Note: the PDK is modified. The flow below ran on ASAP7 with modified .lib files, in which the cells' delays, pin capacitances and power were randomly rescaled. The results are therefore not those of the original ASAP7. The other PDK files (.lef, .gds, wire RC) are unchanged.

--- src/rtl/draw_sprite_if.sv ---
// Pixel/ROM/handshake bundle between a draw_sprite blitter (slave side) and its
// requester, ROM and VGA adapter (master side).
interface draw_sprite_if #(
    parameter int X_BITS     = 8,
    parameter int Y_BITS     = 7,
    parameter int COLOR_BITS = 3,
    parameter int ADDR_BITS  = 15
);
    logic                  begin_draw;
    logic [X_BITS-1:0]     x0;
    logic [Y_BITS-1:0]     y0;
    logic [ADDR_BITS-1:0]  rom_addr;
    logic [COLOR_BITS-1:0] rom_data;
    logic [X_BITS-1:0]     x;
    logic [Y_BITS-1:0]     y;
    logic [COLOR_BITS-1:0] color;
    logic                  drawEn;
    logic                  busy;
    logic                  done;

    modport master (
        output begin_draw, x0, y0, rom_data,
        input  rom_addr, x, y, color, drawEn, busy, done
    );

    modport slave (
        input  begin_draw, x0, y0, rom_data,
        output rom_addr, x, y, color, drawEn, busy, done
    );
endinterface

--- src/rtl/draw_sprite.sv ---
// W x H ROM image blitter at runtime origin, clipped to screen; one pixel per ROM_LATENCY+2 cycles,
// level begin_draw/done handshake (no backpressure). DRAW_SPRITE_TRANSPARENT_EN skips KEY_COLOR pixels.
module draw_sprite #(
    parameter int W           = 160,
    parameter int H           = 120,
    parameter int SCREEN_W    = 160,
    parameter int SCREEN_H    = 120,
    parameter int X_BITS      = 8,
    parameter int Y_BITS      = 7,
    parameter int COLOR_BITS  = 3,
    parameter int ADDR_BITS   = 15,
    parameter int BASE_ADDR   = 0,
    parameter int ROM_LATENCY = 1,
    parameter logic [COLOR_BITS-1:0] KEY_COLOR = '0
) (
    input  logic         clk,
    input  logic         reset,
    draw_sprite_if.slave bus
);
    localparam int CW = $clog2(W + 1);
    localparam int RW = $clog2(H + 1);

    typedef enum logic [2:0] {IDLE, ADDR, WAIT, PLOT, DONE} state_t;

    state_t               state, state_next;
    logic [CW-1:0]        col;
    logic [RW-1:0]        row;
    logic [X_BITS-1:0]    x0_q;
    logic [Y_BITS-1:0]    y0_q;
    logic [ADDR_BITS-1:0] addr_ptr;
    logic [2:0]           wcnt;
    logic                 last_col, last_pix, wait_end;
    logic [X_BITS:0]      x_sum;
    logic [Y_BITS:0]      y_sum;
    logic                 clipped, skip;

    assign last_col = (col == CW'(W - 1));
    assign last_pix = last_col && (row == RW'(H - 1));
    assign wait_end = (wcnt == 3'(ROM_LATENCY - 1));

    // One extra bit so a wrap past the coordinate width still reads as off-screen.
    assign x_sum   = {1'b0, x0_q} + (X_BITS+1)'(col);
    assign y_sum   = {1'b0, y0_q} + (Y_BITS+1)'(row);
    assign clipped = (x_sum >= (X_BITS+1)'(SCREEN_W)) || (y_sum >= (Y_BITS+1)'(SCREEN_H));

`ifdef DRAW_SPRITE_TRANSPARENT_EN
    assign skip = clipped || (bus.rom_data == KEY_COLOR);
`else
    logic unused_key;
    assign unused_key = ^KEY_COLOR;
    assign skip       = clipped;
`endif

    assign bus.busy = (state == ADDR) || (state == WAIT) || (state == PLOT);

    always_ff @(posedge clk) begin
        if (reset) state <= IDLE;
        else       state <= state_next;
    end

    always_comb begin
        state_next = state;
        case (state)
            IDLE:    if (bus.begin_draw) state_next = ADDR;
            ADDR:    state_next = WAIT;
            WAIT:    if (wait_end) state_next = PLOT;
            PLOT:    state_next = last_pix ? DONE : ADDR;
            DONE:    if (bus.done && !bus.begin_draw) state_next = IDLE;
            default: state_next = IDLE;
        endcase
    end

    always_ff @(posedge clk) begin
        if (reset) begin
            bus.rom_addr <= ADDR_BITS'(BASE_ADDR);
            bus.x        <= '0;
            bus.y        <= '0;
            bus.color    <= '0;
            bus.drawEn   <= 1'b0;
            bus.done     <= 1'b0;
            col          <= '0;
            row          <= '0;
            x0_q         <= '0;
            y0_q         <= '0;
            addr_ptr     <= ADDR_BITS'(BASE_ADDR);
            wcnt         <= '0;
        end else begin
            bus.drawEn <= 1'b0;
            case (state)
                IDLE: if (bus.begin_draw) begin
                    x0_q     <= bus.x0;
                    y0_q     <= bus.y0;
                    col      <= '0;
                    row      <= '0;
                    addr_ptr <= ADDR_BITS'(BASE_ADDR);
                end
                ADDR: begin
                    bus.rom_addr <= addr_ptr;
                    wcnt         <= '0;
                end
                WAIT: wcnt <= wcnt + 3'd1;
                PLOT: begin
                    bus.color <= bus.rom_data;
                    if (!skip) begin
                        bus.x      <= x_sum[X_BITS-1:0];
                        bus.y      <= y_sum[Y_BITS-1:0];
                        bus.drawEn <= 1'b1;
                    end
                    // Row-major image: row*W+col advances by exactly one per pixel.
                    addr_ptr <= addr_ptr + ADDR_BITS'(1);
                    if (last_col) begin
                        col <= '0;
                        row <= row + RW'(1);
                    end else begin
                        col <= col + CW'(1);
                    end
                end
                DONE: begin
                    if (!bus.done)            bus.done <= 1'b1;
                    else if (!bus.begin_draw) bus.done <= 1'b0;
                end
                default: ;
            endcase
        end
    end
endmodule

--- src/flat_wrapper.sv ---
// flat-port wrapper written by rule: the top's interface ports become plain ports
module draw_sprite_flat 
#(
    parameter int W           = 160,
    parameter int H           = 120,
    parameter int SCREEN_W    = 160,
    parameter int SCREEN_H    = 120,
    parameter int X_BITS      = 8,
    parameter int Y_BITS      = 7,
    parameter int COLOR_BITS  = 3,
    parameter int ADDR_BITS   = 15,
    parameter int BASE_ADDR   = 0,
    parameter int ROM_LATENCY = 1,
    parameter logic [COLOR_BITS-1:0] KEY_COLOR = '0
)
  (clk, reset, bus_begin_draw, bus_x0, bus_y0, bus_rom_data, bus_rom_addr, bus_x, bus_y, bus_color, bus_drawEn, bus_busy, bus_done);
  draw_sprite_if #(.X_BITS(X_BITS), .Y_BITS(Y_BITS), .COLOR_BITS(COLOR_BITS), .ADDR_BITS(ADDR_BITS)) bus_i ();
  input  logic clk;
  input  logic reset;
  input wire logic [$bits(bus_i.begin_draw)-1:0] bus_begin_draw;
  input wire logic [$bits(bus_i.x0)-1:0] bus_x0;
  input wire logic [$bits(bus_i.y0)-1:0] bus_y0;
  input wire logic [$bits(bus_i.rom_data)-1:0] bus_rom_data;
  output wire logic [$bits(bus_i.rom_addr)-1:0] bus_rom_addr;
  output wire logic [$bits(bus_i.x)-1:0] bus_x;
  output wire logic [$bits(bus_i.y)-1:0] bus_y;
  output wire logic [$bits(bus_i.color)-1:0] bus_color;
  output wire logic [$bits(bus_i.drawEn)-1:0] bus_drawEn;
  output wire logic [$bits(bus_i.busy)-1:0] bus_busy;
  output wire logic [$bits(bus_i.done)-1:0] bus_done;
  assign bus_i.begin_draw = bus_begin_draw;
  assign bus_i.x0 = bus_x0;
  assign bus_i.y0 = bus_y0;
  assign bus_i.rom_data = bus_rom_data;
  assign bus_rom_addr = bus_i.rom_addr;
  assign bus_x = bus_i.x;
  assign bus_y = bus_i.y;
  assign bus_color = bus_i.color;
  assign bus_drawEn = bus_i.drawEn;
  assign bus_busy = bus_i.busy;
  assign bus_done = bus_i.done;
  draw_sprite #(.W(W), .H(H), .SCREEN_W(SCREEN_W), .SCREEN_H(SCREEN_H), .X_BITS(X_BITS), .Y_BITS(Y_BITS), .COLOR_BITS(COLOR_BITS), .ADDR_BITS(ADDR_BITS), .BASE_ADDR(BASE_ADDR), .ROM_LATENCY(ROM_LATENCY), .KEY_COLOR(KEY_COLOR)) u_core (.clk(clk), .reset(reset), .bus(bus_i));
endmodule
--- config.mk ---
export PLATFORM = asap7
export DESIGN_NAME = draw_sprite_flat
export DESIGN_NICKNAME = d
export VERILOG_FILES = /design/src/rtl/draw_sprite_if.sv /design/src/rtl/draw_sprite.sv /design/src/flat_wrapper.sv
export SDC_FILE = /design/constraint.sdc
export NUM_CORES = 1
export LEC_CHECK = 0
export BUFFER_PORTS_ARGS = -buffer_cell BUFx4_ASAP7_75t_R
export CAP_MARGIN = 15
export CELL_PAD_IN_SITES_DETAIL_PLACEMENT = 0
export CELL_PAD_IN_SITES_GLOBAL_PLACEMENT = 1
export CORE_MARGIN = 0.5
export CORE_UTILIZATION = 47
export CORNER = TC
export DETAILED_ROUTE_END_ITERATION = 8
export HOLD_SLACK_MARGIN = 12.0
export PLACE_DENSITY = 0.94
export SYNTH_ARGS = -nofsm -noshare
export SYNTH_HDL_FRONTEND = slang
export SYNTH_SLANG_ARGS = --single-unit
export TC_NLDM_LIB_FILES = /design/modified/asap7sc7p5t_AO_RVT_TT_nldm_211120.lib /design/modified/asap7sc7p5t_INVBUF_RVT_TT_nldm_220122.lib /design/modified/asap7sc7p5t_OA_RVT_TT_nldm_211120.lib /design/modified/asap7sc7p5t_SIMPLE_RVT_TT_nldm_211120.lib /design/modified/asap7sc7p5t_SEQ_RVT_TT_nldm_220123.lib
export TNS_END_PERCENT = 50
--- constraint.sdc ---
# times in ps, capacitances in fF
create_clock -name clk -period 360 [get_ports clk]
set_input_delay 72 -clock clk [delete_from_list [all_inputs] [get_ports clk]]
set_output_delay 72 -clock clk [all_outputs]
set_load 0.5 [all_outputs]
--- asap7_excerpts/config.mk ---
# Excerpt of asap7/config.mk
# The design's config.mk overrides what is set with ?=.
export DONT_USE_CELLS          = *x1p*_ASAP7* *xp*_ASAP7*
export DONT_USE_CELLS          += SDF* ICG*
export MIN_ROUTING_LAYER       ?= M2
export MIN_CLK_ROUTING_LAYER   ?= M4
export MAX_ROUTING_LAYER       ?= M7
--- asap7_excerpts/tech.lef ---
# Excerpt of asap7/lef/asap7_tech_1x_201209.lef
LAYER M2
  TYPE ROUTING ;
  DIRECTION HORIZONTAL ;
  WIDTH 0.018 ;
  PITCH 0.045 0.036 ;
END M2
LAYER M3
  TYPE ROUTING ;
  DIRECTION VERTICAL ;
  PITCH 0.036 ;
  WIDTH 0.018 ;
END M3
LAYER M4
  TYPE ROUTING ;
  DIRECTION HORIZONTAL ;
  PITCH 0.048 ;
  WIDTH 0.024 ;
END M4
LAYER M5
  TYPE ROUTING ;
  DIRECTION VERTICAL ;
  PITCH 0.048 ;
  WIDTH 0.024 ;
END M5
LAYER M6
  TYPE ROUTING ;
  DIRECTION HORIZONTAL ;
  PITCH 0.064 ;
  WIDTH 0.032 ;
END M6
LAYER M7
  TYPE ROUTING ;
  DIRECTION VERTICAL ;
  PITCH 0.064 ;
  WIDTH 0.032 ;
  TYPE ROUTING ;
  DIRECTION VERTICAL ;
END M7
# Excerpt of asap7/lef/asap7sc7p5t_28_R_1x_220121a.lef
SITE asap7sc7p5t
  CLASS CORE ;
  SIZE 0.054 BY 0.270 ;
END asap7sc7p5t
--- asap7_excerpts/setRC.tcl ---
# Excerpt of asap7/setRC.tcl
# Resistance in kohm and capacitance in fF, per um of wire. Final timing uses extracted values instead.
set_layer_rc -layer M2 -resistance 4.62311E-02 -capacitance 1.84542E-01
set_layer_rc -layer M3 -resistance 3.63251E-02 -capacitance 1.53955E-01
set_layer_rc -layer M4 -resistance 2.03083E-02 -capacitance 1.89434E-01
set_layer_rc -layer M5 -resistance 1.93005E-02 -capacitance 1.71593E-01
set_layer_rc -layer M6 -resistance 1.18619E-02 -capacitance 1.76146E-01
set_layer_rc -layer M7 -resistance 1.25311E-02 -capacitance 1.47030E-01
set_wire_rc -signal -resistance 3.23151E-02 -capacitance 1.73323E-01
set_wire_rc -clock -resistance 5.13971E-02 -capacitance 1.44549E-01
--- asap7_excerpts/modified/cells.lib ---
/* modified .lib: these are not the original PDK's values */
/* Excerpt of the modified library that the flow read. It holds, for a selection of cell families,
   the type with the most instances after synthesis of run 1. Some cells of the worst setup path
   after synthesis of run 1 are included. Some of that path's arcs have their delay table, with only
   the index points near the path's slews and loads. Where several tables fit an arc's edges, the
   slowest sets its delay; tables that set no delay on this path are left out. The other tables are
   samples, cut to their first index points. Units and nominal conditions, the same in each file,
   are given once. Everything else is left out. */
/* /design/modified/asap7sc7p5t_AO_RVT_TT_nldm_211120.lib (modified) */
library (asap7sc7p5t_AO_RVT_TT_nldm_211120) {
  delay_model : table_lookup;
  capacitive_load_unit (1,ff);
  leakage_power_unit : "1pW";
  time_unit : "1ps";
  voltage_unit : "1V";
  nom_voltage : 0.7;
  lu_table_template (delay_template_7x7_x1) {
    variable_1 : input_net_transition;
    variable_2 : total_output_net_capacitance;
  }
  cell (AOI21x1_ASAP7_75t_R) {
    area : 0.11664;
    leakage_power () {
      value : 198.056;
    }
    pin (Y) {
      direction : output;
      function : "(!A1 * !B) + (!A2 * !B)";
      timing () {
        related_pin : "A1";
        timing_sense : negative_unate;
        timing_type : combinational;
        cell_rise (delay_template_7x7_x1) {
          index_1 ("5, 10, 20");
          index_2 ("0.36, 0.72");
          values ( \
            "6.08575, 7.22387", \
            "7.01468, 8.142", \
            "8.4007, 9.75779" \
          );
        }
      }
    }
    pin (A1) {
      direction : input;
      capacitance : 0.934517;
      rise_capacitance : 0.923017;
      fall_capacitance : 0.934517;
    }
    pin (A2) {
      direction : input;
      capacitance : 0.809163;
      rise_capacitance : 0.809163;
      fall_capacitance : 0.808471;
    }
    pin (B) {
      direction : input;
      capacitance : 0.952871;
      rise_capacitance : 0.952871;
      fall_capacitance : 0.951216;
    }
  }
}
/* /design/modified/asap7sc7p5t_INVBUF_RVT_TT_nldm_220122.lib (modified) */
library (asap7sc7p5t_INVBUF_RVT_TT_nldm_211120) {
  lu_table_template (delay_template_7x7_x1) {
    variable_1 : input_net_transition;
    variable_2 : total_output_net_capacitance;
  }
  cell (BUFx2_ASAP7_75t_R) {
    area : 0.0729;
    leakage_power () {
      value : 289.223;
    }
    pin (Y) {
      direction : output;
      function : "A";
    }
    pin (A) {
      direction : input;
      capacitance : 0.673192;
      rise_capacitance : 0.673192;
      fall_capacitance : 0.67313;
    }
  }
  cell (BUFx6f_ASAP7_75t_R) {
    area : 0.1458;
    pin (Y) {
      direction : output;
      function : "A";
      timing () {
        related_pin : "A";
        timing_sense : positive_unate;
        timing_type : combinational;
        cell_fall (delay_template_7x7_x1) {
          index_1 ("10, 20, 40, 80");
          index_2 ("2.88, 5.76, 11.52");
          values ( \
            "17.5089, 19.7368, 23.4666", \
            "21.0478, 23.2441, 26.9742", \
            "27.001, 29.3063, 33.166", \
            "35.2227, 37.7322, 41.753" \
          );
        }
      }
    }
    pin (A) {
      direction : input;
      capacitance : 1.51562;
      rise_capacitance : 1.51413;
      fall_capacitance : 1.51562;
    }
  }
  cell (INVx1_ASAP7_75t_R) {
    area : 0.04374;
    leakage_power () {
      value : 64.4601;
    }
    pin (Y) {
      direction : output;
      function : "!A";
      timing () {
        related_pin : "A";
        timing_sense : negative_unate;
        timing_type : combinational;
        cell_rise (delay_template_7x7_x1) {
          index_1 ("5, 10");
          index_2 ("0.72, 1.44");
          values ( \
            "6.00922, 8.56189", \
            "7.56844, 10.1058" \
          );
        }
      }
    }
    pin (A) {
      direction : input;
      capacitance : 0.570334;
      rise_capacitance : 0.570334;
      fall_capacitance : 0.570075;
    }
  }
}
/* /design/modified/asap7sc7p5t_OA_RVT_TT_nldm_211120.lib (modified) */
library (asap7sc7p5t_OA_RVT_TT_nldm_211120) {
  lu_table_template (delay_template_7x7_x1) {
    variable_1 : input_net_transition;
    variable_2 : total_output_net_capacitance;
  }
  power_lut_template (power_template_7x7_x1) {
    variable_1 : input_transition_time;
    variable_2 : total_output_net_capacitance;
  }
  cell (OA211x2_ASAP7_75t_R) {
    area : 0.11664;
    leakage_power () {
      value : 248.76;
    }
    pin (Y) {
      direction : output;
      function : "(A1 * B * C) + (A2 * B * C)";
      internal_power () {
        related_pin : "C";
        when : "(!A1 * A2 * B)";
        rise_power (power_template_7x7_x1) {
          index_1 ("5, 10, 20");
          index_2 ("1.44, 2.88");
          values ( \
            "0.229888, 0.237439", \
            "0.22748, 0.235202", \
            "0.225766, 0.232895" \
          );
        }
      }
    }
    pin (A1) {
      direction : input;
      capacitance : 0.541782;
      rise_capacitance : 0.536267;
      fall_capacitance : 0.541782;
    }
    pin (A2) {
      direction : input;
      capacitance : 0.573768;
      rise_capacitance : 0.573483;
      fall_capacitance : 0.573768;
    }
    pin (B) {
      direction : input;
      capacitance : 0.437131;
      rise_capacitance : 0.437131;
      fall_capacitance : 0.430179;
    }
    pin (C) {
      direction : input;
      capacitance : 0.448944;
      rise_capacitance : 0.448944;
      fall_capacitance : 0.4394;
    }
  }
  cell (OA21x2_ASAP7_75t_R) {
    area : 0.10206;
    pin (Y) {
      direction : output;
      function : "(A1 * B) + (A2 * B)";
      timing () {
        related_pin : "A2";
        timing_sense : positive_unate;
        timing_type : combinational;
        cell_fall (delay_template_7x7_x1) {
          index_1 ("10, 20, 40");
          index_2 ("1.44, 2.88");
          values ( \
            "23.8572, 27.1484", \
            "26.8502, 30.1403", \
            "32.5679, 35.8769" \
          );
        }
      }
    }
    pin (A1) {
      direction : input;
      capacitance : 0.615699;
      rise_capacitance : 0.607331;
      fall_capacitance : 0.615699;
    }
    pin (A2) {
      direction : input;
      capacitance : 0.649229;
      rise_capacitance : 0.648156;
      fall_capacitance : 0.649229;
    }
    pin (B) {
      direction : input;
      capacitance : 0.635646;
      rise_capacitance : 0.635646;
      fall_capacitance : 0.627273;
    }
  }
}
/* /design/modified/asap7sc7p5t_SIMPLE_RVT_TT_nldm_211120.lib (modified) */
library (asap7sc7p5t_SIMPLE_RVT_TT_nldm_211120) {
  lu_table_template (delay_template_7x7_x1) {
    variable_1 : input_net_transition;
    variable_2 : total_output_net_capacitance;
  }
  power_lut_template (power_template_7x7_x1) {
    variable_1 : input_transition_time;
    variable_2 : total_output_net_capacitance;
  }
  cell (AND2x4_ASAP7_75t_R) {
    area : 0.1458;
    pin (Y) {
      direction : output;
      function : "(A * B)";
      timing () {
        related_pin : "B";
        timing_sense : positive_unate;
        timing_type : combinational;
        cell_rise (delay_template_7x7_x1) {
          index_1 ("5, 10, 20");
          index_2 ("2.88, 5.76");
          values ( \
            "17.3683, 20.7094", \
            "18.7664, 22.096", \
            "21.7407, 25.0618" \
          );
        }
      }
    }
    pin (A) {
      direction : input;
      capacitance : 0.879625;
      rise_capacitance : 0.879625;
      fall_capacitance : 0.86012;
    }
    pin (B) {
      direction : input;
      capacitance : 0.848319;
      rise_capacitance : 0.847487;
      fall_capacitance : 0.848319;
    }
  }
  cell (AND3x1_ASAP7_75t_R) {
    area : 0.08748;
    leakage_power () {
      value : 125.95;
    }
    pin (Y) {
      direction : output;
      function : "(A * B * C)";
    }
    pin (A) {
      direction : input;
      capacitance : 0.507189;
      rise_capacitance : 0.506628;
      fall_capacitance : 0.507189;
    }
    pin (B) {
      direction : input;
      capacitance : 0.475593;
      rise_capacitance : 0.475593;
      fall_capacitance : 0.465347;
    }
    pin (C) {
      direction : input;
      capacitance : 0.474969;
      rise_capacitance : 0.474969;
      fall_capacitance : 0.463778;
    }
  }
  cell (MAJx2_ASAP7_75t_R) {
    area : 0.13122;
    leakage_power () {
      value : 269.398;
    }
    pin (Y) {
      direction : output;
      function : "(A * B) + (A * C) + (B * C)";
      timing () {
        related_pin : "A";
        timing_sense : positive_unate;
        timing_type : combinational;
        cell_rise (delay_template_7x7_x1) {
          index_1 ("5, 10");
          index_2 ("1.44, 2.88");
          values ( \
            "18.3175, 21.5678", \
            "19.5644, 22.8083" \
          );
        }
      }
    }
    pin (A) {
      direction : input;
      capacitance : 0.60957;
      rise_capacitance : 0.609199;
      fall_capacitance : 0.60957;
    }
    pin (B) {
      direction : input;
      capacitance : 1.15026;
      rise_capacitance : 1.14115;
      fall_capacitance : 1.15026;
    }
    pin (C) {
      direction : input;
      capacitance : 0.97819;
      rise_capacitance : 0.97819;
      fall_capacitance : 0.977342;
    }
  }
  cell (NAND2x1_ASAP7_75t_R) {
    area : 0.08748;
    leakage_power () {
      value : 201.63;
    }
    pin (Y) {
      direction : output;
      function : "(!A) + (!B)";
      timing () {
        related_pin : "A";
        timing_sense : negative_unate;
        timing_type : combinational;
        cell_rise (delay_template_7x7_x1) {
          index_1 ("5, 10");
          index_2 ("0.72, 1.44, 2.88");
          values ( \
            "6.53757, 8.40502, 12.0474", \
            "7.61827, 9.54702, 13.1772" \
          );
        }
      }
      internal_power () {
        related_pin : "B";
        rise_power (power_template_7x7_x1) {
          index_1 ("5, 10, 20");
          index_2 ("0.72, 1.44, 2.88");
          values ( \
            "0.244308, 0.254026, 0.261897", \
            "0.234696, 0.242311, 0.251118", \
            "0.225188, 0.230982, 0.239758" \
          );
        }
      }
    }
    pin (A) {
      direction : input;
      capacitance : 0.881263;
      rise_capacitance : 0.881263;
      fall_capacitance : 0.849034;
    }
    pin (B) {
      direction : input;
      capacitance : 0.881395;
      rise_capacitance : 0.88007;
      fall_capacitance : 0.881395;
    }
  }
  cell (NOR2x1_ASAP7_75t_R) {
    area : 0.08748;
    leakage_power () {
      value : 114.888;
    }
    pin (Y) {
      direction : output;
      function : "(!A * !B)";
      timing () {
        related_pin : "A";
        timing_sense : negative_unate;
        timing_type : combinational;
        cell_rise (delay_template_7x7_x1) {
          index_1 ("5, 10, 20");
          index_2 ("0.72, 1.44");
          values ( \
            "6.7422, 8.78036", \
            "7.83449, 9.88874", \
            "9.56874, 11.8546" \
          );
        }
      }
    }
    pin (A) {
      direction : input;
      capacitance : 1.02139;
      rise_capacitance : 0.983018;
      fall_capacitance : 1.02139;
    }
    pin (B) {
      direction : input;
      capacitance : 1.03752;
      rise_capacitance : 1.03752;
      fall_capacitance : 1.035;
    }
  }
  cell (OR3x1_ASAP7_75t_R) {
    area : 0.08748;
    leakage_power () {
      value : 130.398;
    }
    pin (Y) {
      direction : output;
      function : "(A) + (B) + (C)";
    }
    pin (A) {
      direction : input;
      capacitance : 0.597424;
      rise_capacitance : 0.597424;
      fall_capacitance : 0.595306;
    }
    pin (B) {
      direction : input;
      capacitance : 0.558593;
      rise_capacitance : 0.54716;
      fall_capacitance : 0.558593;
    }
    pin (C) {
      direction : input;
      capacitance : 0.558881;
      rise_capacitance : 0.546383;
      fall_capacitance : 0.558881;
    }
  }
  cell (OR4x2_ASAP7_75t_R) {
    area : 0.11664;
    pin (Y) {
      direction : output;
      function : "(A) + (B) + (C) + (D)";
      timing () {
        related_pin : "D";
        timing_sense : positive_unate;
        timing_type : combinational;
        cell_fall (delay_template_7x7_x1) {
          index_1 ("10, 20, 40");
          index_2 ("2.88, 5.76, 11.52");
          values ( \
            "46.5934, 53.3362, 64.2421", \
            "48.274, 55.0296, 65.9364", \
            "51.3449, 58.0781, 69.0175" \
          );
        }
      }
    }
    pin (A) {
      direction : input;
      capacitance : 0.600195;
      rise_capacitance : 0.600195;
      fall_capacitance : 0.599169;
    }
    pin (B) {
      direction : input;
      capacitance : 0.557093;
      rise_capacitance : 0.545257;
      fall_capacitance : 0.557093;
    }
    pin (C) {
      direction : input;
      capacitance : 0.553807;
      rise_capacitance : 0.542314;
      fall_capacitance : 0.553807;
    }
    pin (D) {
      direction : input;
      capacitance : 0.571395;
      rise_capacitance : 0.558969;
      fall_capacitance : 0.571395;
    }
  }
  cell (XNOR2x2_ASAP7_75t_R) {
    area : 0.16038;
    leakage_power () {
      value : 513.285;
    }
    pin (Y) {
      direction : output;
      function : "(A * B) + (!A * !B)";
    }
    pin (A) {
      direction : input;
      capacitance : 1.03101;
      rise_capacitance : 1.0265;
      fall_capacitance : 1.03101;
    }
    pin (B) {
      direction : input;
      capacitance : 0.996769;
      rise_capacitance : 0.996769;
      fall_capacitance : 0.885916;
    }
  }
  cell (XOR2x2_ASAP7_75t_R) {
    area : 0.16038;
    pin (Y) {
      direction : output;
      function : "(A * !B) + (!A * B)";
      timing () {
        related_pin : "B";
        timing_sense : negative_unate;
        timing_type : combinational;
        when : "A";
        cell_rise (delay_template_7x7_x1) {
          index_1 ("10, 20, 40");
          index_2 ("1.44, 2.88, 5.76");
          values ( \
            "30.5047, 33.8783, 39.6543", \
            "33.5881, 36.9613, 42.7544", \
            "38.818, 42.2497, 48.0392" \
          );
        }
      }
    }
    pin (A) {
      direction : input;
      capacitance : 0.976087;
      rise_capacitance : 0.889496;
      fall_capacitance : 0.976087;
    }
    pin (B) {
      direction : input;
      capacitance : 1.03035;
      rise_capacitance : 1.03035;
      fall_capacitance : 1.0222;
    }
  }
}
/* /design/modified/asap7sc7p5t_SEQ_RVT_TT_nldm_220123.lib (modified) */
library (asap7sc7p5t_SEQ_RVT_TT_nldm_220123) {
  lu_table_template (delay_template_7x7) {
    variable_1 : input_net_transition;
    variable_2 : total_output_net_capacitance;
  }
  power_lut_template (passive_power_template_7x1) {
    variable_1 : input_transition_time;
  }
  cell (DFFHQNx1_ASAP7_75t_R) {
    area : 0.2916;
    leakage_power () {
      value : 374.471;
    }
    pin (QN) {
      direction : output;
      function : "IQN";
      timing () {
        related_pin : "CLK";
        timing_sense : non_unate;
        timing_type : rising_edge;
        cell_fall (delay_template_7x7) {
          index_1 ("5, 10");
          index_2 ("1.44, 2.88, 5.76");
          values ( \
            "47.0851, 54.8188, 66.3752", \
            "48.7008, 56.4353, 67.9921" \
          );
        }
      }
    }
    pin (CLK) {
      direction : input;
      capacitance : 0.479483;
      rise_capacitance : 0.479212;
      fall_capacitance : 0.479483;
      internal_power () {
        when : "(!D * !QN)";
        fall_power (passive_power_template_7x1) {
          index_1 ("5, 10, 20");
          values ( \
            "0.413163, 0.410692, 0.406444" \
          );
        }
      }
    }
    pin (D) {
      direction : input;
      capacitance : 0.56441;
      rise_capacitance : 0.56441;
      fall_capacitance : 0.561263;
    }
    ff (IQN,IQNN) {
      clocked_on : "CLK";
      next_state : "!D";
    }
  }
}
# results with the modified .lib
-- Yosys cells after proc, flatten, opt, wreduce, memory -nomap -nowiden
Index checks and enable logic that the tools add are counted.
- add/subtract/negate cells: 6
- bitwise gates (word level): 2
- eq/ne operators: 10
- $lt $le $gt $ge: 2
- reduce and logical (&&, ||, !) cells: 16
- multiplexer cells: 17
- operators by type and width (cell ; count):
    $pmux W15 S2 ; 1
    $mux W8 ; 2
    $pmux W8 S2 ; 1
    $add A15 B1 Y15 const B ; 1
    $mux W15 ; 1
    $pmux W3 S5 ; 1
    $mux W7 ; 2
    $pmux W7 S2 ; 1
    $mux W3 ; 4
    $add A8 B8 Y9 ; 1
    $ge A9 B8 Y1 const B ; 1
    $add A7 B7 Y8 ; 1
    $add A8 B1 Y8 const B ; 1
    $eq A8 B8 Y1 const B ; 1
    $ge A8 B7 Y1 const B ; 1
    $add A7 B1 Y7 const B ; 1
    $eq A7 B7 Y1 const B ; 1
    $eq A3 B2 Y1 const B ; 2
    $logic_not A3 Y1 ; 2
    $ne A2 B1 Y1 const B ; 3
    $pmux W3 S2 ; 1
    $reduce_and A2 Y1 ; 3
    $reduce_and A3 Y1 ; 2
    $reduce_bool A2 Y1 ; 2
    other kinds (10) ; 16
- output and inout port bits: 36
- register bits after elaboration: 86
- input bits: 21
- logic and storage cells: 66

-- Logic depth before layout (Yosys ltp)
Gate-level depths: netlist of run 1.
- depth in word-level cells: 5
- mapped depth: 11
- mapped depth without buffers: 9

-- Least setup slack after synthesis of run 1
OpenSTA, ideal clock, no wires.
- kind: register -> register
- start: reg u_core.col[2]
- end: reg u_core.row[5]
- buffers on the path: 1
- data arrival time: 328.0 ps
- path slack: 19.4 ps
- cell stages (with the launch flop): 9
- library setup time: 12.6 ps
- data required time: 347.4 ps
- period minus slack after synthesis: 340.6 ps
- cell sequence: DFFHQNx1 > BUFx6f > OR4x2 > OR5x1 > OA21x2 > OR4x2 > OR3x1 > XOR2x2 > AND2x4
- longest elaborated chain between the ends: 3
- ends and longest elaborated chain (what ; line ; source):
    start, declared ; draw_sprite.sv:26 ; logic [CW-1:0] col;
    start signal, assigned ; draw_sprite.sv:115 ; col <= col + CW'(1);
    $eq A8 B8 Y1 ; draw_sprite.sv:37 ; assign last_col = (col == CW'(W - 1));
    $ne A2 B1 Y1 (no line) ; n/a ;
    $reduce_and A3 Y1 (no line) ; n/a ;
    end signal, assigned ; draw_sprite.sv:113 ; row <= row + RW'(1);
    end, declared ; draw_sprite.sv:27 ; logic [RW-1:0] row;
Every way passes these cells.
A chain may end at the register's enable or synchronous reset.

-- Worst setup path in the final report of run 1
- start: reg u_core.col[1]
- end: reg u_core.row[5]
Same word-level chain as after synthesis.

-- Cells and area after synthesis of run 1, for the excerpt's cell types
- cells by type (cell type ; count ; area of all instances (sq um)):
    DFFHQNx1 ; 86 ; 25.078
    INVx1 ; 68 ; 2.974
    NAND2x1 ; 45 ; 3.937
    OA211x2 ; 38 ; 4.432
    OR3x1 ; 34 ; 2.974
    NOR2x1 ; 27 ; 2.362
    BUFx2 ; 24 ; 1.750
    AND3x1 ; 23 ; 2.012
    AOI21x1 ; 20 ; 2.333
    XNOR2x2 ; 19 ; 3.047
    OA21x2 ; 14 ; 1.429
    XOR2x2 ; 7 ; 1.123
    MAJx2 ; 5 ; 0.656
    OR4x2 ; 4 ; 0.467
    AND2x4 ; 2 ; 0.292
    BUFx6f ; 1 ; 0.146
    other types (21) ; 108 ; 12.539
    total ; 525 ; 67.549

-- Slew, load and delay along the worst setup path after synthesis of run 1
OpenSTA, ideal clock, no wires.
- kind: register -> register
- clock arrival at the launching flip-flop: 0.0 ps
- arcs (cell type ; timing arc ; edges ; input slew (ps) ; fanout ; load capacitance (fF) ; arc delay (ps) ; arrival at the output (ps)):
    DFFHQNx1 ; CLK to QN ; rise to fall ; 0.0 ; 1 ; 1.52 ; 45.9 ; 45.9
    BUFx6f ; A to Y ; fall to fall ; 23.7 ; 10 ; 7.58 ; 25.5 ; 71.4
    OR4x2 ; C to Y ; fall to fall ; 13.4 ; 6 ; 4.13 ; 49.6 ; 121.0
    OR5x1 ; E to Y ; fall to fall ; 24.6 ; 3 ; 1.79 ; 50.5 ; 171.4
    OA21x2 ; A2 to Y ; fall to fall ; 22.2 ; 3 ; 1.94 ; 28.6 ; 200.1
    OR4x2 ; D to Y ; fall to fall ; 12.5 ; 5 ; 3.54 ; 48.6 ; 248.6
    OR3x1 ; C to Y ; fall to fall ; 22.8 ; 2 ; 1.49 ; 32.3 ; 280.9
    XOR2x2 ; B to Y ; fall to rise ; 16.3 ; 1 ; 0.85 ; 31.1 ; 312.0
    AND2x4 ; B to Y ; rise to rise ; 9.8 ; 1 ; 0.56 ; 16.0 ; 328.0
- data arrival time: 328.0 ps
- data required time: 347.4 ps
- path slack: 19.4 ps

# results with the modified .lib
==> summary.txt, run 1 <==
Clock network
  • Post_cts resized: 0
  • Skew-Pair Late Insertion Delay: 67 ps
  • Root buf cell: BUFx4
  • Post-CTS Setup Bufs: 0
  • CTS sink cnt: 86
  • Post-CTS Hold Buffers: 0
  • Num CTS Buffers: 9
  • H-tree levels: 3
  • Buffer depth of the longest clock path: 2
  • CTS tree: built
  • Clk slew on worst S/H paths: 27 ps

Timing
  • Final Hold Vio Count: 0
  • Final total negative setup slack: 0 ps
  • Clock period minus worst slack: 345 ps
  • Tcrit/Tclk final: 95.8%
  • Setup repair after global routing missed its margin: false
  • Slew Viols, Final: 0
  • Rel. slew slack: 53.7%
  • Setup-failing EPs final: 0
  • Clk_skew: 4.37 ps
  • Worst Max-Slew Pin Slew: 148 ps
  • Hold slack final: 40.8 ps
  • Maximum clock rate: 2.90 GHz

Status
  • Outcome: completed

Pwr
  • Pwr Density: 7330 mW/mm²
  • Pleak: 125 nW
  • VDD IR-drop max: 1.79 mV
  • Overall Power: 0.566 mW

Route
  • Routed wire length per instance: 1.76 µm
  • DR iter-0 viols: 69
  • Pre-antenna DRT Iters: 4
  • Final ANT Viol Nets: 0
  • Vias post-DR: 4659
  • Via density: 6.90
  • Final WL: 1190 µm
  • Drc violations: 0

Critical path
  • CP Data Arrival Time: 400 ps
  • CP delay by family, top: simple AND/OR/NAND/NOR gates
  • Crit path top cell by count: OR4x2
  • CP Data Required Time: 416 ps
  • Crit-path max cell delay: 68 ps
  • Worst r2r src: u_core.col[1]
  • Critical-path top delay cell: DFFHQNx1
  • Reg2reg path depth: 7
  • Reg-to-reg slack, setup: 15 ps
  • CP Cell Sequence: OR4x2 > OR5x1 > OA21x2 > OR4x2 > OR3x1 > XOR2x2 > AND2x4
  • WP buf/inv: 0
  • Critical Path Sink Type: flop
  • Crit path max fanout: 7
  • RR Endpoint: u_core.row[5]
  • CP startpoint kind: flop
  • Kind of critical path: flop to flop

Floorplanning
  • Die H: 13.0 µm
  • DIE AREA: 169 µm²
  • I/O pin count: 57
  • Core ar.: 142 µm²
  • Starting Density: 47.6%
  • Die W: 13.0 µm
  • Row count: 44

Layout
  • ANT cells: 0
  • Non-Filler Instances: 675
  • Layout area overhead: 14.2%
  • Share of cells above drive strength 1: 35.4%
  • Layout Nets: 605

Logic synthesis
  • Sequential fraction of the synthesis area: 37.1%
  • Adder-Cell Fraction of Synth Area: 1.58%
  • Simple-gate share of the synthesized area: 24.8%
  • Top cells by area, synth: DFFHQNx1 37%, OA211x2 6.6%, NAND2x1 5.8%, XNOR2x2 4.5%, INVx1 4.4%
  • Synth unique cells: 37
  • Post-Synthesis Cells: 525
  • Top-count cell post-synth: DFFHQNx1
  • Largest family of logic cells by synthesized area: simple AND/OR/NAND/NOR gates
  • Post-Syn Area: 67.5 µm²
  • Top post-synthesis cells by count: 86 x DFFHQNx1, 68 x INVx1, 45 x NAND2x1
  • Share of the synthesized area in the top cell type: 37.1%
  • XOR/XNOR Fraction of Synth Area: 6.43%
  • Syn_area_per_cell: 0.129 µm²
  • Async S/R FF share, synth: 0%
  • Synth area leader: DFFHQNx1
  • Post-synthesis register bit count: 86
  • Compound-Gate Fraction of Synth Area: 22.6%
  • Ys flop type: DFFHQNx1
  • Syn Nets: 548
  • Synth warn: 1

Hold path
  • Hold endpoint: u_core.y0_q[3]
  • Worst min path class: primary input to flop
  • Hold Path Depth: 2
  • Hold Startpoint: bus_y0[3]

Placement
  • GPL Wtd Cong: 0.555
  • HPWL after DPL: 851 µm
  • Placed insts: 659
  • I/O Buffers: 56

Global routing
  • All-Layer GR Usage: 9.16%
  • First-pass GRT wire length: 1980 µm
  • Total gr overflow: 0
  • Largest net degree at the start of global routing: 43
  • Vias in the first global route: 4413

Run
  • Max-cap violations: 0
-- logic make-up (layout without fill, tap and decap cells) --
| family | Yosys count | in the layout |
|---|---|---|
| DFF | 86 | 86 |
| AOI/OAI and AO/OA | 127 | 127 |
| and+or+nand+nor | 183 | 183 |
| adders and majority gates | 7 | 7 |
| xor gates and xnor gates | 27 | 27 |
| buffers and inverters | 95 | 157 |
-- layer usage --
layer / up-vias / part of all wire [%] / routed length, µm / track usage, %
M1: 1911 / - / - / -
M2: 2491 / 41 / 485 / 21.0
M3: 217 / 49 / 579 / 18.2
M4: 40 / 7.4 / 88 / 2.17
M5: 0 / 3.0 / 36 / 3.27
M6: 0 / 0 / 0 / 0
M7: - / 0 / 0 / 0
-- through the flow --
| stage | util [%] | setup slack [ps] | area, µm² |
|---|---|---|---|
| after floorplan | - | 19.4 | 67.5 |
| after global placement | 53.1 | 29.4 | 75.3 |
| after detailed placement | 53.1 | 23.8 | 75.3 |
| after CTS | 54.4 | 15.2 | 77.2 |
| after global routing | 54.4 | 7.44 | 77.2 |
| final | 54.4 | 15.3 | 77.2 |
-- sequential cells by signal (all words and copies together), names as in the netlist --
register and cells:
u_core.col 8, u_core.state 3, u_core.bus.drawEn 1, u_core.wcnt 3
u_core.y0_q 7, u_core.x0_q 8, u_core.bus.color 3, u_core.bus.y 7
u_core.row 7, u_core.bus.x 8, u_core.bus.done 1, u_core.bus.rom_addr 15
u_core.addr_ptr 15
-- area by class of cell --
type                       instances  area (µm²)
multi-input combinational        344        37.4
inverter                          68        2.97
clock buffer                      12        1.56
tap                               88        2.57
fill                             720        64.6
sequential                        86        25.1
timing repair buffer              73        7.26
clock inverter                     4       0.306
-- cells in the final DEF, fill, tap and decap left out, types with 19 or more instances in the layout --
cell,count
DFFHQNx1,86
INVx1,69
BUFx4,65
NAND2x1,45
OA211x2,38
OR3x1,34
NOR2x1,27
AND3x1,23
AOI21x1,20
XNOR2x2,19
AO21x1,19
-- power breakdown --
part           internal (mW)  switching (mW)  total [mW]
Sequential             0.221          0.0144       0.236
Combinational         0.0709          0.0610       0.132
Clock                 0.0935           0.104       0.198
Total                  0.386           0.180       0.566
-- how the worst max path moves through the flow --
stage,start,to,slack [ps],cells after the start
3_3_place_gp,u_core.col[1],u_core.row[5],29,7
5_1_grt,u_core.col[1],u_core.row[5],7,7
3_5_place_dp,u_core.col[1],u_core.row[5],24,7
6_report,u_core.col[1],u_core.row[5],15,7
2_1_floorplan,u_core.col[2],u_core.row[5],19,8
4_1_cts,u_core.col[1],u_core.row[5],15,7
Power figures use the tool's default switching activity.
==> inputs of run 2 (changes only) <==
CORE_ASPECT_RATIO = 1.5   (was not set)
CORE_MARGIN = 1.2   (was 0.5)
# results with the modified .lib
==> run 2 against run 1 <==
Compared with the run above:
- cell count up 2.5%
- global-route usage down 1.7 points
- non-clock buffer count down 1
- sequential cell count unchanged
- clock skew up 1.2 ps
- sequential share of layout area down 0.12 points
- critical path depth unchanged
- largest power group unchanged
==> summary.txt, run 2 (synthesis gave the netlist of run 1 again) <==
Status
  • Outcome: completed (unchanged)

Critical path
  • Crit path max fanout: 7 (unchanged)
  • WP buf/inv: 0 (unchanged)
  • Reg-to-reg slack, setup: 15 ps (about the same)
  • Crit path top cell by count: OR4x2 (unchanged)
  • Worst r2r src: u_core.col[1] (unchanged)
  • Kind of critical path: flop to flop (unchanged)
  • CP startpoint kind: flop (unchanged)
  • RR Endpoint: u_core.row[5] (unchanged)
  • CP delay by family, top: simple AND/OR/NAND/NOR gates (unchanged)
  • CP Data Arrival Time: 400 ps (about the same)
  • CP Data Required Time: 416 ps (about the same)
  • Reg2reg path depth: 7 (unchanged)
  • Critical-path top delay cell: DFFHQNx1 (unchanged)
  • Critical Path Sink Type: flop (unchanged)
  • Crit-path max cell delay: 68 ps (about the same)
  • CP Cell Sequence: OR4x2 > OR5x1 > OA21x2 > OR4x2 > OR3x1 > XOR2x2 > AND2x4 (unchanged)

Route
  • Routed wire length per instance: 1.79 µm (was 1.76 µm)
  • Final ANT Viol Nets: 0 (unchanged)
  • M2 Wirelength: 450 µm (was 485 µm)
  • DR iter-0 viols: 155 (was 69)
  • M4 WL: 73 µm (was 88 µm)
  • Final WL: 1240 µm (was 1190 µm)
  • M3 WL: 670 µm (was 579 µm)
  • Pre-antenna DRT Iters: 3 (was 4)
  • Drc violations: 0 (unchanged)
  • Max layer used: M5 (unchanged)
  • Via density: 6.77 (was 6.90)
  • Vias post-DR: 4683 (was 4659)

Timing
  • Maximum clock rate: 2.90 GHz (about the same)
  • Tcrit/Tclk final: 95.7% (was 95.8%)
  • Setup repair after global routing missed its margin: false (unchanged)
  • Rel. slew slack: 54.0% (was 53.7%)
  • Final total negative setup slack: 0 ps (unchanged)
  • PnR worst setup slack: 15.5 ps (was 15.3 ps)
  • Hold slack final: 41.4 ps (was 40.8 ps)
  • Clk_skew: 5.56 ps (was 4.37 ps)
  • Slew Viols, Final: 0 (unchanged)
  • Final Hold Vio Count: 0 (unchanged)
  • Setup-failing EPs final: 0 (unchanged)
  • Clock period minus worst slack: 345 ps (about the same)
  • Worst Max-Slew Pin Slew: 147 ps (was 148 ps)

Floorplanning
  • DIE AREA: 208 µm² (was 169 µm²)
  • Core ar.: 139 µm² (was 142 µm²)
  • Die W: 12.2 µm (was 13.0 µm)
  • I/O pin count: 57 (unchanged)
  • Row count: 53 (was 44)
  • Die H: 17.1 µm (was 13.0 µm)
  • Starting Density: 48.6% (was 47.6%)

Layout
  • Leading cell type in the layout, fill and taps excluded: DFFHQNx1 (unchanged)
  • Area occupied by multi-input gates: 37.4 µm² (unchanged)
  • Non-Filler Instances: 692 (was 675)
  • Post-route core utilization: 55.7% (was 54.4%)
  • Share of cells above drive strength 1: 35.5% (was 35.4%)
  • Post-route design area: 77.4 µm² (was 77.2 µm²)
  • Largest registers: u_core.addr_ptr: 15 flops, u_core.bus.rom_addr: 15 flops (unchanged)
  • FF/Latch Area: 25.1 µm² (unchanged)
  • Commonest non-fill, non-tap cells in the layout: 86 x DFFHQNx1, 68 x INVx1, 65 x BUFx4 (was 86 x DFFHQNx1, 69 x INVx1, 65 x BUFx4)
  • ANT cells: 0 (unchanged)
  • Layout Nets: 604 (was 605)
  • Filler cell count: 709 (was 720)
  • Layout area overhead: 14.7% (was 14.2%)

Placement
  • Setup WS pre-CTS: 20.7 ps (was 23.8 ps)
  • HPWL after DPL: 928 µm (was 851 µm)
  • GPL Wtd Cong: 0.555 (about the same)
  • I/O Buffers: 56 (unchanged)
  • Placed cell area: 75.7 µm² (was 75.3 µm²)
  • Placed insts: 676 (was 659)

Run
  • Max-cap violations: 0 (unchanged)

Pwr
  • Clock Power Share: 33.6% (was 35.0%)
  • Pint: 0.370 mW (was 0.386 mW)
  • Combinational fraction of design power: 23.7% (was 23.3%)
  • Pleak: 124 nW (was 125 nW)
  • Overall Power: 0.554 mW (was 0.566 mW)
  • Reg power frac: 42.7% (was 41.6%)
  • Sw Pwr: 0.184 mW (was 0.180 mW)
  • Pwr Density: 7150 mW/mm² (was 7330 mW/mm²)
  • Sw frac: 33.2% (was 31.8%)
  • VDD IR-drop max: 2.12 mV (was 1.79 mV)

Clock network
  • CTS tree: built (unchanged)
  • Root buf cell: BUFx4 (unchanged)
  • Post_cts resized: 0 (unchanged)
  • H-tree levels: 3 (unchanged)
  • Num CTS Buffers: 9 (unchanged)
  • Skew-Pair Late Insertion Delay: 68 ps (was 67 ps)
  • Buffer depth of the longest clock path: 2 (unchanged)
  • CTS sink cnt: 86 (unchanged)
  • Clk slew on worst S/H paths: 27 ps (about the same)
  • Post-CTS Setup Bufs: 0 (unchanged)
  • Post-CTS Hold Buffers: 0 (unchanged)

Hold path
  • Worst min path class: primary input to flop (unchanged)
  • Hold endpoint: u_core.x0_q[2] (was u_core.y0_q[3])
  • Hold Path Depth: 2 (unchanged)
  • Hold Startpoint: bus_x0[2] (was bus_y0[3])

Global routing
  • Largest net degree at the start of global routing: 43 (unchanged)
  • Total gr overflow: 0 (unchanged)
  • Vias in the first global route: 4617 (was 4413)
  • All-Layer GR Usage: 7.49% (was 9.16%)
  • First-pass GRT wire length: 2080 µm (was 1980 µm)
-- run 2: layer usage --
layer  up-vias  track usage, %
M7           -               0
M6           0               0
M1        1908               -
M3         186            16.8
M4          37            1.65
M5           0            2.79
M2        2552            14.9
-- run 2: area by class of cell --
class                   count  area share [%]
well taps                 106            3.99
multi-input cells         344            48.3
repair buffers             72            9.19
clock buffers              10            1.60
clock inverters             6           0.678
inverters                  68            3.84
flip-flops and latches     86            32.4
-- run 2: power groups by stage --
stage	logic [mW]	clock network, mW	registers (mW)
finish	0.131	0.186	0.236
global route	0.138	0.196	0.238
CTS	0.132	0.188	0.236
detailed placement	0.132	0	0.245
floorplan	0.100	0	0.243
global placement	0.130	0	0.245
-- run 2: worst max-delay path by stage --
stage	start	to	slack (ps)	cells after the start
3_3_place_gp	u_core.col[1]	u_core.row[5]	29	7
5_1_grt	u_core.col[1]	u_core.bus.y[4]	9	9
4_1_cts	u_core.col[1]	u_core.row[5]	18	7
3_5_place_dp	u_core.row[1]	u_core.bus.x[3]	21	7
2_1_floorplan	u_core.col[2]	u_core.row[5]	19	8
6_report	u_core.col[1]	u_core.row[5]	15	7
==> inputs of run 3 (changes only) <==
PLACE_DENSITY = not set   (was 0.94)
PLACE_DENSITY_LB_ADDON = 0.08   (was not set)
# results with the modified .lib
==> run 3 against run 2 <==
Compared with the run above:
- wire length rose by 1.5%
- critical path depth did not move
- critical path type unchanged
- register-to-register slack got worse by 7 ps
==> summary.txt, run 3 (synthesis gave the netlist of run 1 again) <==
Clock network
  • Clk slew on worst S/H paths: 27 ps (about the same)
  • CTS tree: built (unchanged)
  • Post-CTS Hold Buffers: 0 (unchanged)
  • H-tree levels: 3 (unchanged)
  • Num CTS Buffers: 9 (unchanged)
  • Root buf cell: BUFx4 (unchanged)
  • Buffer depth of the longest clock path: 2 (unchanged)
  • Post_cts resized: 0 (unchanged)
  • CTS sink cnt: 86 (unchanged)
  • Skew-Pair Late Insertion Delay: 67 ps (was 68 ps)
  • Post-CTS Setup Bufs: 0 (unchanged)

Timing
  • Setup-failing EPs final: 0 (unchanged)
  • Tcrit/Tclk final: 97.6% (was 95.7%)
  • PnR worst setup slack: 8.78 ps (was 15.5 ps)
  • Clk_skew: 4.93 ps (was 5.56 ps)
  • Final Hold Vio Count: 0 (unchanged)
  • Setup repair after global routing missed its margin: false (unchanged)
  • Maximum clock rate: 2.85 GHz (was 2.90 GHz)
  • Clock period minus worst slack: 351 ps (was 345 ps)
  • Worst Max-Slew Pin Slew: 147 ps (about the same)
  • Final total negative setup slack: 0 ps (unchanged)
  • Rel. slew slack: 54.2% (was 54.0%)
  • Slew Viols, Final: 0 (unchanged)

Global routing
  • All-Layer GR Usage: 7.55% (was 7.49%)
  • GRT M4 Usage: 1.88% (was 1.65%)
  • GR Util M2: 15.1% (was 14.9%)
  • Total gr overflow: 0 (unchanged)
  • Busiest grt layer: M3 (unchanged)
  • First-pass GRT wire length: 2070 µm (was 2080 µm)
  • Largest net degree at the start of global routing: 43 (unchanged)
  • M3 Use GR: 17.1% (was 16.8%)
  • Vias in the first global route: 4534 (was 4617)

Route
  • Final ANT Viol Nets: 0 (unchanged)
  • Routed wire length per instance: 1.80 µm (was 1.79 µm)
  • M2 Wirelength: 470 µm (was 450 µm)
  • Drc violations: 0 (unchanged)
  • Vias post-DR: 4592 (was 4683)
  • Final WL: 1260 µm (was 1240 µm)
  • Pre-antenna DRT Iters: 3 (unchanged)
  • M4 WL: 68 µm (was 73 µm)
  • M3 WL: 684 µm (was 670 µm)
  • Via density: 6.59 (was 6.77)
  • DR iter-0 viols: 115 (was 155)

Floorplanning
  • Row count: 53 (unchanged)
  • DIE AREA: 208 µm² (unchanged)
  • I/O pin count: 57 (unchanged)
  • Starting Density: 48.6% (unchanged)
  • Die W: 12.2 µm (unchanged)
  • Die H: 17.1 µm (unchanged)
  • Core ar.: 139 µm² (unchanged)

Critical path
  • CP Data Arrival Time: 406 ps (was 400 ps)
  • Kind of critical path: flop to flop (unchanged)
  • CP Data Required Time: 415 ps (was 416 ps)
  • CP startpoint kind: flop (unchanged)
  • Critical Path Sink Type: flop (unchanged)
  • Crit path max fanout: 7 (unchanged)

Pwr
  • VDD IR-drop max: 2.02 mV (was 2.12 mV)
  • Pleak: 126 nW (was 124 nW)
  • Pwr Density: 7050 mW/mm² (was 7150 mW/mm²)

Layout
  • Post-route core utilization: 56.0% (was 55.7%)
  • Leading cell type in the layout, fill and taps excluded: DFFHQNx1 (unchanged)
  • Commonest non-fill, non-tap cells in the layout: 86 x DFFHQNx1, 70 x INVx1, 65 x BUFx4 (was 86 x DFFHQNx1, 68 x INVx1, 65 x BUFx4)
  • Largest registers: u_core.addr_ptr: 15 flops, u_core.bus.rom_addr: 15 flops (unchanged)
  • Share of cells above drive strength 1: 35.7% (was 35.5%)
  • Layout Nets: 609 (was 604)
  • ANT cells: 0 (unchanged)
  • Layout area overhead: 15.2% (was 14.7%)

Run
  • Max-cap violations: 0 (unchanged)

Hold path
  • Worst min path class: primary input to flop (unchanged)

Placement
  • I/O Buffers: 56 (unchanged)
  • GPL Wtd Cong: 0.542 (was 0.555)
  • HPWL after DPL: 933 µm (was 928 µm)
  • Setup WS pre-CTS: 17.3 ps (was 20.7 ps)

Status
  • Outcome: completed (unchanged)
run 3: changes by cell type in the layout (fill, tap and decap cells not counted):
cell / before / now
BUFx16f: 1 / 0
BUFx3: 16 / 20
BUFx6f: 0 / 3
BUFx8: 0 / 1
INVx1: 68 / 70
INVx4: 6 / 2
run 3: area by class of cell:
| cell class | count | area [µm²] |
|---|---|---|
| Clock buffer | 12 | 1.39 |
| Clock inverter | 4 | 0.262 |
| Fill cell | 763 | 61.3 |
| Inverter | 68 | 2.97 |
| Multi-Input combinational cell | 344 | 37.4 |
| Sequential cell | 86 | 25.1 |
| Tap cell | 106 | 3.09 |
| Timing Repair Buffer | 77 | 7.61 |
run 3: through the flow:
step | power (mW) | area, µm² | instances | hold WS (ps)
after global placement | 0.379 | 76.2 | 681 | 48.6
after floorplan | 0.343 | 67.5 | 525 | 46.9
after global routing | 0.568 | 77.8 | 697 | 37.6
after CTS | 0.554 | 77.8 | 697 | 39.3
after detailed placement | 0.379 | 76.2 | 681 | 48.9
final | 0.549 | 77.8 | 697 | 40.9
run 3: worst paths after layout:
check                       start              end  slack (ps)  cells after the start
hold / removal          bus_y0[4]   u_core.y0_q[4]          41                      2
hold reg to reg   u_core.bus.x[0]  u_core.bus.x[0]          48                      1
setup / recovery    u_core.col[1]    u_core.row[5]           9                      7
setup reg to reg    u_core.col[1]    u_core.row[5]           9                      7
run 3: report_power, final:
part | total (mW) | switching, mW | internal [mW]
combinational | 0.134 | 0.0617 | 0.0722
clock | 0.179 | 0.0993 | 0.0800
sequential | 0.236 | 0.0145 | 0.221
run 3: worst max-delay path: stages (launching register included):
cell      delay, ps
DFFHQNx1         68
OR4x2            56
OR5x1            53
OA21x2           30
OR4x2            50
OR3x1            33
XOR2x2           32
AND2x4           16
run 3: routing by layer:
metal,part of all wire (%),up-vias
M3,54,168
M5,2.7,0
M1,-,1919
M7,0,-
M4,5.4,42
M2,37,2463
M6,0,0
